--- src/rtl/nn_layer_sequencer_pkg.sv ---
// Shared definitions for the NN layer sequencer: FSM states and the fixed
// word addresses of the network description table.
package nn_seq_pkg;

    typedef enum logic [3:0] {
        IDLE,
        RD_NUM,
        LT_NUM,
        RD_IN,
        LT_IN,
        RD_LYR,
        LT_LYR,
        ISSUE,
        RUN,
        DONE
    } state_t;

    localparam int NUM_LAYERS_ADDR = 0;
    localparam int INPUT_ADDR      = 1;
    localparam int LAYER_BASE      = 2;

endpackage

--- src/rtl/nn_layer_sequencer_if.sv ---
// Signal bundle between the layer sequencer, its control/host side, the
// description table and the neuron control unit.
interface nn_layer_sequencer_if #(
    parameter int ADDR_WIDTH = 10,
    parameter int DATA_WIDTH = 16,
    parameter int IDX_WIDTH  = 6
);
    logic                  start;
    logic                  abort;
    logic                  host_wr_ena;
    logic [ADDR_WIDTH-1:0] host_addr;
    logic [DATA_WIDTH-1:0] host_data;
    logic                  host_ack;
    logic                  tbl_wr_ena;
    logic [ADDR_WIDTH-1:0] tbl_addr;
    logic [DATA_WIDTH-1:0] tbl_data_in;
    logic [DATA_WIDTH-1:0] tbl_rd_data;
    logic                  layer_valid;
    logic                  layer_ready;
    logic [IDX_WIDTH-1:0]  layer_idx;
    logic [DATA_WIDTH-1:0] layer_inputs;
    logic [DATA_WIDTH-1:0] layer_neurons;
    logic                  layer_done;
    logic                  busy;
    logic                  done;
    logic                  cfg_error;

    modport master (
        input  start, abort, host_wr_ena, host_addr, host_data,
               tbl_rd_data, layer_ready, layer_done,
        output host_ack, tbl_wr_ena, tbl_addr, tbl_data_in,
               layer_valid, layer_idx, layer_inputs, layer_neurons,
               busy, done, cfg_error
    );

    modport slave (
        output start, abort, host_wr_ena, host_addr, host_data,
               tbl_rd_data, layer_ready, layer_done,
        input  host_ack, tbl_wr_ena, tbl_addr, tbl_data_in,
               layer_valid, layer_idx, layer_inputs, layer_neurons,
               busy, done, cfg_error
    );

endinterface

--- src/rtl/nn_desc_port_mux.sv ---
// Table port arbitration: the host owns the port while the sequencer is idle,
// otherwise the sequencer drives read addresses and host writes are dropped.
module nn_desc_port_mux #(
    parameter int ADDR_WIDTH = 10,
    parameter int DATA_WIDTH = 16
) (
    input  logic                  idle,
    input  logic                  host_wr_ena,
    input  logic [ADDR_WIDTH-1:0] host_addr,
    input  logic [DATA_WIDTH-1:0] host_data,
    input  logic [ADDR_WIDTH-1:0] seq_addr,
    output logic                  tbl_wr_ena,
    output logic [ADDR_WIDTH-1:0] tbl_addr,
    output logic [DATA_WIDTH-1:0] tbl_data_in,
    output logic                  host_ack
);

    assign tbl_wr_ena  = idle & host_wr_ena;
    assign host_ack    = idle & host_wr_ena;
    assign tbl_addr    = idle ? host_addr : seq_addr;
    assign tbl_data_in = idle ? host_data : '0;

endmodule

--- src/rtl/nn_layer_sequencer.sv ---
// Walks the NN description table layer by layer and hands each layer's
// configuration to the neuron control unit, waiting for completion in between.
module nn_layer_sequencer
    import nn_seq_pkg::*;
#(
    parameter int ADDR_WIDTH = 10,
    parameter int DATA_WIDTH = 16,
    parameter int MAX_LAYERS = 64
) (
    input  logic                 clock,
    input  logic                 reset,
    nn_layer_sequencer_if.master bus
);

    localparam int IDX_WIDTH = $clog2(MAX_LAYERS);
    // One extra bit so "index reached layer count" works when L == MAX_LAYERS.
    localparam int CNT_WIDTH = IDX_WIDTH + 1;

    state_t                state_reg;
    logic [DATA_WIDTH-1:0] num_layers_reg;
    logic [DATA_WIDTH-1:0] inputs_reg;
    logic [DATA_WIDTH-1:0] neurons_reg;
    logic [CNT_WIDTH-1:0]  idx_reg;
    logic                  cfg_error_reg;

    logic [CNT_WIDTH-1:0]  idx_inc;
    logic                  idx_last;
    logic [ADDR_WIDTH-1:0] seq_addr;

    assign idx_inc  = idx_reg + 1'b1;
    assign idx_last = (DATA_WIDTH'(idx_inc) == num_layers_reg);

    always_comb begin
        seq_addr = '0;
        case (state_reg)
            RD_NUM:  seq_addr = ADDR_WIDTH'(NUM_LAYERS_ADDR);
            RD_IN:   seq_addr = ADDR_WIDTH'(INPUT_ADDR);
            RD_LYR:  seq_addr = ADDR_WIDTH'(LAYER_BASE) + ADDR_WIDTH'(idx_reg);
            default: seq_addr = '0;
        endcase
    end

    always_ff @(posedge clock or posedge reset) begin
        if (reset) begin
            state_reg      <= IDLE;
            num_layers_reg <= '0;
            inputs_reg     <= '0;
            neurons_reg    <= '0;
            idx_reg        <= '0;
            cfg_error_reg  <= 1'b0;
        end else if (bus.abort) begin
            state_reg <= IDLE;
        end else begin
            case (state_reg)
                IDLE: begin
                    if (bus.start) begin
                        state_reg     <= RD_NUM;
                        cfg_error_reg <= 1'b0;
                        idx_reg       <= '0;
                    end
                end
                RD_NUM: state_reg <= LT_NUM;
                LT_NUM: begin
                    num_layers_reg <= bus.tbl_rd_data;
                    if (bus.tbl_rd_data == '0) begin
                        state_reg <= DONE;
                    end else if (bus.tbl_rd_data > DATA_WIDTH'(MAX_LAYERS)) begin
                        cfg_error_reg <= 1'b1;
                        state_reg     <= DONE;
                    end else begin
                        state_reg <= RD_IN;
                    end
                end
                RD_IN: state_reg <= LT_IN;
                LT_IN: begin
                    inputs_reg <= bus.tbl_rd_data;
                    state_reg  <= RD_LYR;
                end
                RD_LYR: state_reg <= LT_LYR;
                LT_LYR: begin
                    neurons_reg <= bus.tbl_rd_data;
                    // An empty layer is skipped; the next layer keeps the same input count.
                    if (bus.tbl_rd_data == '0) begin
                        idx_reg   <= idx_inc;
                        state_reg <= idx_last ? DONE : RD_LYR;
                    end else begin
                        state_reg <= ISSUE;
                    end
                end
                ISSUE: begin
                    if (bus.layer_ready) begin
                        state_reg <= RUN;
                    end
                end
                RUN: begin
                    if (bus.layer_done) begin
                        inputs_reg <= neurons_reg;
                        idx_reg    <= idx_inc;
                        state_reg  <= idx_last ? DONE : RD_LYR;
                    end
                end
                DONE:    state_reg <= IDLE;
                default: state_reg <= IDLE;
            endcase
        end
    end

    assign bus.busy          = (state_reg != IDLE);
    assign bus.done          = (state_reg == DONE);
    assign bus.layer_valid   = (state_reg == ISSUE);
    assign bus.layer_idx     = idx_reg[IDX_WIDTH-1:0];
    assign bus.layer_inputs  = inputs_reg;
    assign bus.layer_neurons = neurons_reg;
    assign bus.cfg_error     = cfg_error_reg;

    nn_desc_port_mux #(
        .ADDR_WIDTH (ADDR_WIDTH),
        .DATA_WIDTH (DATA_WIDTH)
    ) u_port_mux (
        .idle        (state_reg == IDLE),
        .host_wr_ena (bus.host_wr_ena),
        .host_addr   (bus.host_addr),
        .host_data   (bus.host_data),
        .seq_addr    (seq_addr),
        .tbl_wr_ena  (bus.tbl_wr_ena),
        .tbl_addr    (bus.tbl_addr),
        .tbl_data_in (bus.tbl_data_in),
        .host_ack    (bus.host_ack)
    );

endmodule
--- src/flat_wrapper.sv ---
// flat-port wrapper written by rule: the top's interface ports become plain ports
module nn_layer_sequencer_flat import nn_seq_pkg::*;
#(
    parameter int ADDR_WIDTH = 10,
    parameter int DATA_WIDTH = 16,
    parameter int MAX_LAYERS = 64
)
  (clock, reset, bus_start, bus_abort, bus_host_wr_ena, bus_host_addr, bus_host_data, bus_tbl_rd_data, bus_layer_ready, bus_layer_done, bus_host_ack, bus_tbl_wr_ena, bus_tbl_addr, bus_tbl_data_in, bus_layer_valid, bus_layer_idx, bus_layer_inputs, bus_layer_neurons, bus_busy, bus_done, bus_cfg_error);
  nn_layer_sequencer_if #(.ADDR_WIDTH(ADDR_WIDTH), .DATA_WIDTH(DATA_WIDTH)) bus_i ();
  input  logic clock;
  input  logic reset;
  input wire logic [$bits(bus_i.start)-1:0] bus_start;
  input wire logic [$bits(bus_i.abort)-1:0] bus_abort;
  input wire logic [$bits(bus_i.host_wr_ena)-1:0] bus_host_wr_ena;
  input wire logic [$bits(bus_i.host_addr)-1:0] bus_host_addr;
  input wire logic [$bits(bus_i.host_data)-1:0] bus_host_data;
  input wire logic [$bits(bus_i.tbl_rd_data)-1:0] bus_tbl_rd_data;
  input wire logic [$bits(bus_i.layer_ready)-1:0] bus_layer_ready;
  input wire logic [$bits(bus_i.layer_done)-1:0] bus_layer_done;
  output wire logic [$bits(bus_i.host_ack)-1:0] bus_host_ack;
  output wire logic [$bits(bus_i.tbl_wr_ena)-1:0] bus_tbl_wr_ena;
  output wire logic [$bits(bus_i.tbl_addr)-1:0] bus_tbl_addr;
  output wire logic [$bits(bus_i.tbl_data_in)-1:0] bus_tbl_data_in;
  output wire logic [$bits(bus_i.layer_valid)-1:0] bus_layer_valid;
  output wire logic [$bits(bus_i.layer_idx)-1:0] bus_layer_idx;
  output wire logic [$bits(bus_i.layer_inputs)-1:0] bus_layer_inputs;
  output wire logic [$bits(bus_i.layer_neurons)-1:0] bus_layer_neurons;
  output wire logic [$bits(bus_i.busy)-1:0] bus_busy;
  output wire logic [$bits(bus_i.done)-1:0] bus_done;
  output wire logic [$bits(bus_i.cfg_error)-1:0] bus_cfg_error;
  assign bus_i.start = bus_start;
  assign bus_i.abort = bus_abort;
  assign bus_i.host_wr_ena = bus_host_wr_ena;
  assign bus_i.host_addr = bus_host_addr;
  assign bus_i.host_data = bus_host_data;
  assign bus_i.tbl_rd_data = bus_tbl_rd_data;
  assign bus_i.layer_ready = bus_layer_ready;
  assign bus_i.layer_done = bus_layer_done;
  assign bus_host_ack = bus_i.host_ack;
  assign bus_tbl_wr_ena = bus_i.tbl_wr_ena;
  assign bus_tbl_addr = bus_i.tbl_addr;
  assign bus_tbl_data_in = bus_i.tbl_data_in;
  assign bus_layer_valid = bus_i.layer_valid;
  assign bus_layer_idx = bus_i.layer_idx;
  assign bus_layer_inputs = bus_i.layer_inputs;
  assign bus_layer_neurons = bus_i.layer_neurons;
  assign bus_busy = bus_i.busy;
  assign bus_done = bus_i.done;
  assign bus_cfg_error = bus_i.cfg_error;
  nn_layer_sequencer #(.ADDR_WIDTH(ADDR_WIDTH), .DATA_WIDTH(DATA_WIDTH), .MAX_LAYERS(MAX_LAYERS)) u_core (.clock(clock), .reset(reset), .bus(bus_i));
endmodule
--- config.mk ---
export PLATFORM = asap7
export DESIGN_NAME = nn_layer_sequencer_flat
export DESIGN_NICKNAME = d
export VERILOG_FILES = /design/src/rtl/nn_layer_sequencer_pkg.sv /design/src/rtl/nn_layer_sequencer_if.sv /design/src/rtl/nn_desc_port_mux.sv /design/src/rtl/nn_layer_sequencer.sv /design/src/flat_wrapper.sv
export SDC_FILE = /design/constraint.sdc
export NUM_CORES = 1
export LEC_CHECK = 0
export BUFFER_PORTS_ARGS = -buffer_cell BUFx2_ASAP7_75t_R
export CAP_MARGIN = 10
export CORE_MARGIN = 1.5
export CORE_UTILIZATION = 28
export CORNER = BC
export CTS_CLUSTER_DIAMETER = 5
export DETAILED_ROUTE_END_ITERATION = 10
export HOLD_SLACK_MARGIN = 5.0
export SYNTH_ARGS = -nofsm -noshare
export SYNTH_HDL_FRONTEND = slang
export SYNTH_SLANG_ARGS = --single-unit
export TNS_END_PERCENT = 20
--- constraint.sdc ---
# times in ps, capacitances in fF
create_clock -name clock -period 275 [get_ports clock]
set_clock_uncertainty 15 [all_clocks]
set_input_delay 27.5 -clock clock [delete_from_list [all_inputs] [get_ports clock]]
set_output_delay 27.5 -clock clock [all_outputs]
set_load 10 [all_outputs]
* Word level (Yosys, flattened, before mapping)
Cells that the tools add are included.
** Storage, ports and cells
- Register bits :: 60
- Bits in latches :: 0
- Bits in writable memories :: 0
- Bits in read-only memories :: 0
- Input port bits :: 49
- Output and inout bits :: 70
- Word-level logic and storage cells :: 63
- Memories :: 0
** Operators by class
- Add/subtract/negate cells :: 2
- Multiply operators :: 0
- Divide/modulo/power cells :: 0
- Order comparisons :: 1
- Eq/ne operators :: 18
- Shift-type cells :: 0
- Muxes and demuxes :: 22
- Bitwise logic cells :: 2
- Reduce and logical (&&, ||, !) cells :: 12
** Operators with widths (number)
- $pmux W4 S9 :: 1
- $mux W16 :: 2
- $mux W4 :: 8
- $pmux W16 S2 :: 1
- $mux W7 :: 3
- $pmux W7 S3 :: 1
- $pmux W10 S2 :: 1
- $eq A4 B3 Y1 const B :: 4
- $eq A7 B16 Y1 :: 1
- $gt A16 B7 Y1 const B :: 1
- $logic_not A16 Y1 :: 1
- $mux W10 :: 1
- $reduce_and A5 Y1 :: 2
- $ne A3 B3 Y1 const B :: 3
- $add A2 B7 Y8 const A :: 1
- $eq A4 B2 Y1 const B :: 2
- $eq A4 B4 Y1 const B :: 2
- $add A7 B1 Y7 const B :: 1
- $ne A2 B2 Y1 const B :: 3
- $reduce_and A3 Y1 :: 2
- $eq A4 B1 Y1 const B :: 1
- $logic_not A4 Y1 :: 1
- $ne A2 B1 Y1 const B :: 2
- $reduce_and A2 Y1 :: 2
- 7 further kinds :: 10

* Logic depth before layout (Yosys ltp)
Gate-level depths: netlist of run 1.
- Depth in word-level cells :: 6
- Depth in mapped cells :: 9
- Depth with buffers taken out :: 6

* By module
Synthesis of run 1 repeated with hierarchy kept, for this count alone.
** Unflattened totals
- Cell total of the unflattened synthesis :: 434
- Area total of the unflattened synthesis :: 55.696 sq um
** Modules (own cells, without submodules)
- nn_layer_sequencer :: instances 1, cells an instance 392, area each 51.686 sq um, seq. area each 22.745 sq um
- nn_desc_port_mux :: instances 1, cells an instance 42, area each 4.010 sq um, seq. area each 0.000 sq um

* Worst setup path after synthesis of run 1
No wires, ideal clock.
- Kind :: register to output
- From :: register u_core.state_reg[1]
- To :: output bus_tbl_wr_ena
- Data arrival time :: 199.4 ps
- Data required time :: 232.5 ps
- Path slack :: 33.1 ps
- Stages on the path, launching flop included :: 7
- Path buffers :: 3
- Cell sequence :: DFFASRHQNx1 -> BUFx2 -> NAND2x1 -> NOR2x1 -> BUFx2 -> AND2x2 -> BUFx2
** Between the ends
- Word-level cells in the longest chain between the ends :: 2
** Ends and longest elaborated chain
- start: declaration :: RTL line nn_layer_sequencer.sv:19 : state_t state_reg;
- start signal: assignment :: RTL line nn_layer_sequencer.sv:85 : state_reg <= idx_last ? DONE : RD_LYR;
- start signal: assignment :: RTL line nn_layer_sequencer.sv:99 : state_reg <= idx_last ? DONE : RD_LYR;
- $logic_not A4 Y1 :: RTL line nn_layer_sequencer.sv:120 : .idle (state_reg == IDLE),
- $and A1 B1 Y1
- end: declaration :: RTL line flat_wrapper.sv:21 : output wire logic [$bits(bus_i.tbl_wr_ena)-1:0] bus_tbl_wr_ena;
Every way passes these cells.

* Worst setup path in the final report of run 1
- From :: register u_core.idx_reg[4]
- To :: output bus_tbl_addr[6]
** Between the ends
- Word-level cells in the longest chain between the ends :: 3
** Ends and longest elaborated chain
- start: declaration :: RTL line nn_layer_sequencer.sv:23 : logic [CNT_WIDTH-1:0] idx_reg;
- start signal: assignment :: RTL line nn_layer_sequencer.sv:84 : idx_reg <= idx_inc;
- start signal: assignment :: RTL line nn_layer_sequencer.sv:98 : idx_reg <= idx_inc;
- $add A2 B7 Y8 :: RTL line nn_layer_sequencer.sv:38 : RD_LYR: seq_addr = ADDR_WIDTH'(LAYER_BASE) + ADDR_WIDTH'(idx_reg);
- $pmux W10 S2 :: RTL line nn_layer_sequencer.sv:35 : case (state_reg)
- $mux W10 :: RTL line nn_desc_port_mux.sv:20 : assign tbl_addr = idle ? host_addr : seq_addr;
- end: declaration :: RTL line flat_wrapper.sv:22 : output wire logic [$bits(bus_i.tbl_addr)-1:0] bus_tbl_addr;
Every way passes these cells.

==> results of run 1 <==
==> per-layer routing <==
metal | vias up | wire, um | share of wire | track usage
M4 | 42 | 165 | 0.11 | 0.0255
M3 | 315 | 677 | 0.44 | 0.113
M7 | - | 0 | 0 | 0
M1 | 1853 | - | - | -
M6 | 0 | 0 | 0 | 0
M2 | 2678 | 668 | 0.43 | 0.149
M5 | 0 | 37 | 0.024 | 0.0124
==> cell families after synthesis <==
group	after synthesis
buffers and inverters	93
XOR/XNOR	14
AO/OA/AOI/OAI	114
flip-flops	60
other	1
AND/OR/NAND/NOR	160
==> repair_timing <==
| action | in CTS | in global routing |
|---|---|---|
| setup endpoints to repair | 29 | 28 |
| resized for setup | 0 | 10 |
| pin swaps | 0 | 1 |
| setup buffers | 5 | 7 |
| hold buffers | 37 | 6 |
| hold endpoints to repair | 88 | 8 |
==> layout make-up <==
| class | instances | area [sq um] | area share |
|---|---|---|---|
| Clock buffer | 11 | 1.27 | 0.0166 |
| Inverter | 56 | 2.48 | 0.0324 |
| Sequential cell | 60 | 22.7 | 0.297 |
| Multi-Input combinational cell | 288 | 29.2 | 0.382 |
| Clock inverter | 5 | 0.423 | 0.00553 |
| Tap cell | 104 | 3.03 | 0.0396 |
| Tie cell | 60 | 2.62 | 0.0343 |
| Timing Repair Buffer | 192 | 14.7 | 0.192 |
==> layout by cell type, fill, tap and decap left out, types with 2 or more instances in the layout <==
cell	n
AND4x1	5
INVx4	2
OR3x1	24
BUFx6f	2
OAI22x1	2
OA211x2	8
INVx3	2
NOR2x1	13
AND3x2	2
AO21x1	25
INVx2	2
AOI211x1	2
OAI21x1	7
XNOR2x2	10
NAND2x1	41
OR4x1	8
OR5x1	8
BUFx2	154
AND3x1	9
XOR2x2	3
BUFx8	2
DFFASRHQNx1	60
OA21x2	56
INVx1	54
AND2x2	43
BUFx3	35
AO32x1	4
TIEHIx1	60
AOI21x1	2
BUFx4	9
OR2x2	4
AO22x1	5
==> Yosys cell counts (5+ instances only) <==
cell type,count,area share
OAI21x1,7,0.014
OR4x1,8,0.014
BUFx2,25,0.032
AO21x1,25,0.038
OR3x1,24,0.036
INVx1,55,0.042
AND2x2,43,0.065
AND4x1,5,0.0088
OA211x2,8,0.016
OA21x2,56,0.099
NOR2x1,14,0.021
AND3x1,10,0.015
DFFASRHQNx1,60,0.39
XNOR2x2,10,0.028
OR5x1,8,0.016
NAND2x1,41,0.062
AO22x1,5,0.011
==> how the worst max path moves through the flow <==
stage | end | slack [ps] | cells after the start
5_1_grt | u_core.state_reg[3] | -2 | 8
2_1_floorplan | bus_tbl_wr_ena | 33 | 6
6_report | bus_tbl_addr[6] | 6 | 5
3_5_place_dp | u_core.state_reg[3] | 27 | 6
3_3_place_gp | u_core.state_reg[3] | 31 | 6
4_1_cts | bus_tbl_addr[0] | 0.5 | 6
==> worst register-to-register path: cells and delay by family, from the launching register on <==
family	cells	stage delay, ps
AND/OR/NAND/NOR	3	89
AO/OA/AOI/OAI	3	60
flip-flops	1	55
buffers and inverters	2	38
==> per-stage QoR <==
stage / hold WS, ps / instances / TNS [ps]
4_1_cts: 5.47 / 763 / 0
2_1_floorplan: 17.4 / 501 / 0
3_3_place_gp: 24.4 / 705 / 0
6_report: 7.94 / 776 / 0
5_1_grt: 5.59 / 776 / -2.08
3_5_place_dp: 24.5 / 705 / 0
==> power by group <==
part | total [mW] | switching, mW | internal, mW | leakage [nW]
Combinational | 1.93 | 1.20 | 0.729 | 33.9
Clock | 0.258 | 0.136 | 0.121 | 1.30
Sequential | 0.647 | 0.112 | 0.534 | 7.10
Total | 2.83 | 1.45 | 1.38 | 42.3
==> flow_metrics.tcl, run 1 <==
set metrics [dict create \
    outcome "finished, final reports clean" \
    port-buffer-count 118 \
    setup_ws_ps 6.18 \
    async_flop_share 1.00 \
    clock_path_buffers 2 \
    stdcell_area_sq_um 76.5 \
    cts_htree_levels 3 \
    finalPower_mw 2.83 \
    crit_path_max_fanout 6 \
    cts_tree "built" \
    r2r_start "u_core.idx_reg[4]" \
    required_ps 233 \
    rows 52 \
    place_hpwl_mm 1.14 \
    fmax_mhz 3720 \
    synth_xor_area_frac 0.0392 \
    final_max_slew_viol_count 0 \
    cts_buffers 9 \
    critPathSlowestCell "DFFASRHQNx1" \
    wirelength_mm 1.55 \
    path_buf_inv 2 \
    worst_r2r_path_depth 8 \
    synth_compound_area_frac 0.214 \
    hp-start "bus_tbl_rd_data[14]" \
    grt_pass1_wl_mm 2.41 \
    vdd_drop_max_uv 7810 \
    synth_top_flop_cell "DFFASRHQNx1" \
    drive_gt1_frac 0.506 \
    first_pass_iters 2 \
    min_period_ps 269 \
    wl_per_cell_um 1.99 \
    ys_ff_latch 60 \
    netlist_area_sq_um 57.7 \
    hold_path.class "in -> reg" \
    utilization 0.381 \
    die_width_um 17.4 \
    rsz0062_at_grt "yes" \
    crit_path_start "u_core.idx_reg[4]" \
    boundaryPins 119 \
    synth_comb_area_leader "simple AND/OR/NAND/NOR gates" \
    start_util 0.287 \
    start_kind "register" \
    synthAdderAreaFrac 0 \
    fin_nets 716 \
    gr-usage-all-layers 0.0613 \
    synth_area_per_cell_sq_um 0.130 \
    ys_types 37 \
    setup-violations-final 0 \
    holdPathStages 4 \
    slowest_delay_ps 55 \
    worstMarginPinSlew_ps 128 \
    reg2reg_slack_ps 7 \
    place_ws_ps 26.8 \
    cap_violations 0 \
    die_area_sq_um 301 \
    root_buffer "BUFx4" \
    powerDensity_nw_per_um2 37000 \
    ant_nets 0 \
    syn_inst 442 \
    grt_pass1_vias 4563 \
    finalHoldViolCount 0 \
    core-area_sq_um 201 \
    die_h_um 17.4 \
    yosys_warnings 1 \
    post_dp_cell_area_sq_um 70.4 \
    vias 4888 \
    n_fill_cell 1014 \
    drtIter0Drc 80 \
    grt_max_degree 37 \
    clkTransAtPathRegs_ps 17 \
    area_growth_pct 32.7 \
    synth-seq-area-share 0.394 \
    hold_end "u_core.bus.layer_inputs[14]" \
    synthSimpleGateAreaFrac 0.253 \
    diodes 0 \
    routed_via_density 6.30 \
    worstSetupPathType "reg -> out" \
    grt_overflow 0 \
    route.detailed.drc 0 \
    routabilityCongestion 0.536 \
    crit_chain "OR5x1, BUFx3, XNOR2x2, AO22x1, BUFx2" \
    clkLatencyLatePin_ps 47 \
    crit_family "flip-flops" \
    relSlewSlack 0.601 \
    endpoint_kind "output port" \
    p_leak_nw 42.3 \
    period_share 0.978 \
    clkSinkCount 60 \
    worstReg2RegEnd "u_core.state_reg[3]" \
    worstPathArrival_ps 226 \
]
(Power assumes the default switching activity.)
==> inputs of run 2 (changes only) <==
CORE_ASPECT_RATIO = 0.7   (was unset)
PLACE_DENSITY = 0.54   (was unset)
REMOVE_ABC_BUFFERS = 1   (was unset)
==> flow_metrics.tcl, run 2 (synthesis gave the netlist of run 1 again) <==
set metrics [dict create \
    reg2reg_slack_ps 21 \
    utilization 0.375 \
    min_period_ps 266 \
    cts_htree_levels 3 \
    first_pass_iters 3 \
    fmax_mhz 3770 \
    vias 4863 \
    boundaryPins 119 \
    port-buffer-count 118 \
    vdd_drop_max_uv 6020 \
    stdcell_area_sq_um 76.3 \
    layout_common_cells "BUFx2, DFFASRHQNx1, TIEHIx1, OA21x2, INVx1" \
    route.detailed.drc 0 \
    wirelength_mm 1.53 \
    relSlewSlack 0.633 \
    worstMarginPinSlew_ps 117 \
    gr-usage-all-layers 0.0616 \
    grt_overflow 0 \
    hold_path.class "in -> reg" \
    switching_share 0.501 \
    start_kind "register" \
    holdPathStages 3 \
    place_hpwl_mm 1.18 \
    cts_buffers 9 \
    post_dp_cell_area_sq_um 70.5 \
    drive_gt1_frac 0.502 \
    required_ps 233 \
    core-area_sq_um 203 \
    hold_end "u_core.state_reg[3]" \
    mostFrequentLayoutCell "BUFx2" \
    die_area_sq_um 302 \
    die_h_um 15.0 \
    clock_path_buffers 2 \
    r2r_start "u_core.state_reg[0]" \
    worstReg2RegEnd "u_core.idx_reg[1]" \
    setup-violations-final 0 \
    final_max_slew_viol_count 0 \
    powerDensity_nw_per_um2 37600 \
    cellInternalPower_mw 1.43 \
    n_fill_cell 1039 \
    area_growth_pct 32.3 \
    clkLatencyLatePin_ps 46 \
    grt_pass1_wl_mm 2.40 \
    fin_nets 715 \
    worstSetupPathType "reg -> out" \
    setup_ws_ps 9.48 \
    outcome "finished, final reports clean" \
    ant_nets 0 \
    cts_tree "built" \
    routabilityCongestion 0.565 \
    worst_r2r_path_depth 8 \
    rows 44 \
    dr_wl_m3_um 648 \
    place_ws_ps 27.3 \
    clkTransAtPathRegs_ps 16 \
    finalPower_mw 2.87 \
    switching_power_mw 1.43 \
    root_buffer "BUFx4" \
    rsz0062_at_grt "no" \
    p_leak_nw 43.1 \
    clkPwrFrac 0.103 \
    crit_path_max_fanout 6 \
    wl_m2_um 657 \
    period_share 0.966 \
    clkSinkCount 60 \
    endpoint_kind "output port" \
    die_width_um 20.2 \
    finalHoldViolCount 0 \
    grt_max_degree 35 \
    grt_pass1_vias 4633 \
    drtIter0Drc 122 \
    start_util 0.284 \
    cap_violations 0 \
    worstPathArrival_ps 223 \
    routed_via_density 6.41 \
    pwr-share-comb 0.673 \
    wl_per_cell_um 2.02 \
    route.m4.wl_um 156 \
    hp-start "bus_abort" \
    power_frac_seq 0.224 \
    diodes 0 \
]
## run 2: cell type report
cell class	instances	area (sq um)	share of cell area
sequential	60	22.7	0.298
clock buffer	14	1.81	0.0237
inverter	56	2.48	0.0325
multi-input combinational	288	29.2	0.382
tie	60	2.62	0.0344
clock inverter	2	0.160	0.00210
timing repair buffer	191	14.7	0.193
tap	88	2.57	0.0336
## run 2: timing repair
action,in CTS,in global routing
resized for setup,0,1
hold buffers,36,0
endpoints found under the setup margin,8,20
pin swaps,0,0
endpoints found under the hold margin,83,0
setup buffers,6,7
## run 2: per-layer routing
layer	vias to the layer above	share of wire	track usage
M4	85	0.10	0.0264
M7	-	0	0
M3	316	0.42	0.108
M5	0	0.044	0.0188
M1	1851	-	-
M6	0	0	0
M2	2611	0.43	0.149
## run 2: critical path, stage by stage (launching register included)
cell	delay (ps)
DFFASRHQNx1	57
BUFx3	26
INVx1	16
AND3x1	21
OA21x2	16
OA21x2	14
BUFx2	25
## run 2: through the flow
stage | hold WS, ps | std cells | setup TNS, ps
final | 5.21 | 759 | 0
after global routing | 5.38 | 759 | 0
after CTS | 5.09 | 752 | -0.163
after detailed placement | 24.5 | 694 | 0
after global placement | 24.6 | 694 | 0
after floorplan | 7.08 | 464 | -15.6
## run 2: how the worst max path moves through the flow
stage                        startpoint                   to  slack (ps)
global route          u_core.idx_reg[0]      bus_tbl_addr[0]         0.1
global placement      u_core.idx_reg[3]  u_core.state_reg[3]          30
floorplan           u_core.state_reg[3]  u_core.state_reg[2]         -16
CTS                   u_core.idx_reg[1]      bus_tbl_addr[6]        -0.2
detailed placement    u_core.idx_reg[3]  u_core.state_reg[3]          27
finish                u_core.idx_reg[0]      bus_tbl_addr[0]           9
## run 2: power by group through the flow
stage | sequential, mW | clock, mW | combinational (mW)
after floorplan | 0.681 | 0 | 1.46
after global placement | 0.670 | 0 | 1.86
after detailed placement | 0.672 | 0 | 1.86
after CTS | 0.653 | 0.298 | 1.91
after global routing | 0.651 | 0.308 | 2.00
final | 0.641 | 0.294 | 1.93
==> inputs of run 3 (changes only) <==
REMOVE_ABC_BUFFERS = unset   (was 1)
==> flow_metrics.tcl, run 3 (synthesis gave the netlist of run 1 again) <==
set metrics [dict create \
    outcome "finished, final reports clean" \
    mostFrequentLayoutCell "BUFx2" \
    endpoint_kind "output port" \
    die_area_sq_um 302 \
    power_frac_seq 0.229 \
    r2r_start "u_core.idx_reg[3]" \
    finalHoldViolCount 0 \
    clkTransAtPathRegs_ps 16 \
    grt_pass1_wl_mm 2.37 \
    route.m4.wl_um 129 \
    utilization 0.371 \
    final_max_slew_viol_count 0 \
    clkLatencyLatePin_ps 47 \
    rsz0062_at_grt "no" \
    start_kind "register" \
    critPathSlowestCell "DFFASRHQNx1" \
    wirelength_mm 1.53 \
    layout_common_cells "BUFx2, DFFASRHQNx1, TIEHIx1, OA21x2, INVx1" \
    vias 4897 \
    crit_path_max_fanout 7 \
    clock_path_buffers 2 \
    cts_buffers 9 \
    route.detailed.drc 0 \
    root_buffer "BUFx4" \
    start_util 0.284 \
    worstPathArrival_ps 225 \
    routabilityCongestion 0.564 \
    grt_pass1_vias 4498 \
    worstSetupEndpoint "bus_tbl_addr[6]" \
    boundaryPins 119 \
    area_growth_pct 30.9 \
    rows 44 \
    vdd_drop_max_uv 6420 \
    worstReg2RegEnd "u_core.state_reg[3]" \
    cts_tree "built" \
    clkSinkCount 60 \
    n_fill_cell 1041 \
    pwr-share-comb 0.668 \
    ant_nets 0 \
    worstSetupPathType "reg -> out" \
    drtIter0Drc 115 \
    clkPwrFrac 0.103 \
    cap_violations 0 \
    wl_per_cell_um 2.05 \
    worst_r2r_path_depth 8 \
    die_width_um 20.2 \
    switching_share 0.502 \
    switching_power_mw 1.43 \
    setup-violations-final 0 \
    cellInternalPower_mw 1.41 \
    tns_ps 0 \
    grt_max_degree 61 \
    crit_chain "OR5x1, BUFx3, XNOR2x2, AO22x1, BUFx6f" \
    worstMarginPinSlew_ps 178 \
    gr-usage-all-layers 0.0609 \
    fin_nets 705 \
    routed_via_density 6.54 \
    place_hpwl_mm 1.17 \
    grt_overflow 0 \
    port-buffer-count 118 \
    core-area_sq_um 203 \
    relSlewSlack 0.444 \
    die_h_um 15.0 \
    period_share 0.972 \
    wl_m2_um 671 \
    powerDensity_nw_per_um2 37600 \
    slowest_delay_ps 59 \
    reg2reg_slack_ps 13 \
    required_ps 233 \
    dr_wl_m3_um 659 \
    drive_gt1_frac 0.496 \
    min_period_ps 267 \
    p_leak_nw 42.1 \
    hold_path.class "in -> async" \
    crit_path_start "u_core.idx_reg[4]" \
    diodes 0 \
    first_pass_iters 3 \
    fmax_mhz 3740 \
    cts_htree_levels 3 \
]
run 3: worst min-delay path by stage:
stage | from | to | cells past startpoint
global route | bus_tbl_rd_data[2] | u_core.bus.layer_neurons[2] | 4
global placement | u_core.bus.cfg_error | u_core.bus.cfg_error | 1
floorplan | bus_tbl_rd_data[0] | u_core.num_layers_reg[0] | 1
detailed placement | u_core.bus.cfg_error | u_core.bus.cfg_error | 1
CTS | reset | u_core.bus.layer_inputs[12] | 3
finish | reset | u_core.bus.layer_inputs[12] | 4
run 3: what timing repair did:
item,CTS,global route
setup buffers,1,6
pin swaps,1,1
hold buffers,35,2
endpoints found under the hold margin,50,4
setup endpoints to repair,8,8
resized for setup,3,6
run 3: metal layers:
layer | share of wire | GRT usage
M3 | 0.43 | 0.106
M4 | 0.084 | 0.0248
M5 | 0.047 | 0.0197
M6 | 0 | 0
M2 | 0.44 | 0.149
M7 | 0 | 0
run 3: area by class of cell:
cell class | count | area (sq um) | area share
Inverter | 56 | 2.48 | 0.0328
Clock inverter | 2 | 0.160 | 0.00212
Timing Repair Buffer | 181 | 13.9 | 0.184
Sequential cell | 60 | 22.7 | 0.301
Clock buffer | 14 | 1.81 | 0.0240
Tap cell | 88 | 2.57 | 0.0340
Tie cell | 60 | 2.62 | 0.0348
Multi-Input combinational cell | 288 | 29.2 | 0.387
run 3: per-stage QoR:
stage	power, mW	worst slack [ps]	cells	hold WS (ps)	cell area (sq um)
finish	2.84	7.63	749	4.93	75.5
global route	2.93	0.207	749	5.50	75.5
CTS	2.84	0.598	741	5.58	74.6
detailed placement	2.52	26.9	689	24.5	70.0
global placement	2.52	30.8	689	24.2	70.0
floorplan	2.21	33.1	501	17.4	60.2
run 3: power by group through the flow:
stage                     logic, mW  clock network [mW]  registers (mW)
final                          1.90               0.291           0.651
after global routing           1.96               0.309           0.661
after CTS                      1.89               0.298           0.652
after detailed placement       1.86                   0           0.663
after global placement         1.85                   0           0.663
after floorplan                1.57                   0           0.639
run 3: critical path, delay by kind of cell (launching register included):
kind            cells  cell delay, ps
flops               1              59
simple gates        1              40
buf+inv             2              37
xor+xnor            1              21
compound gates      1              18
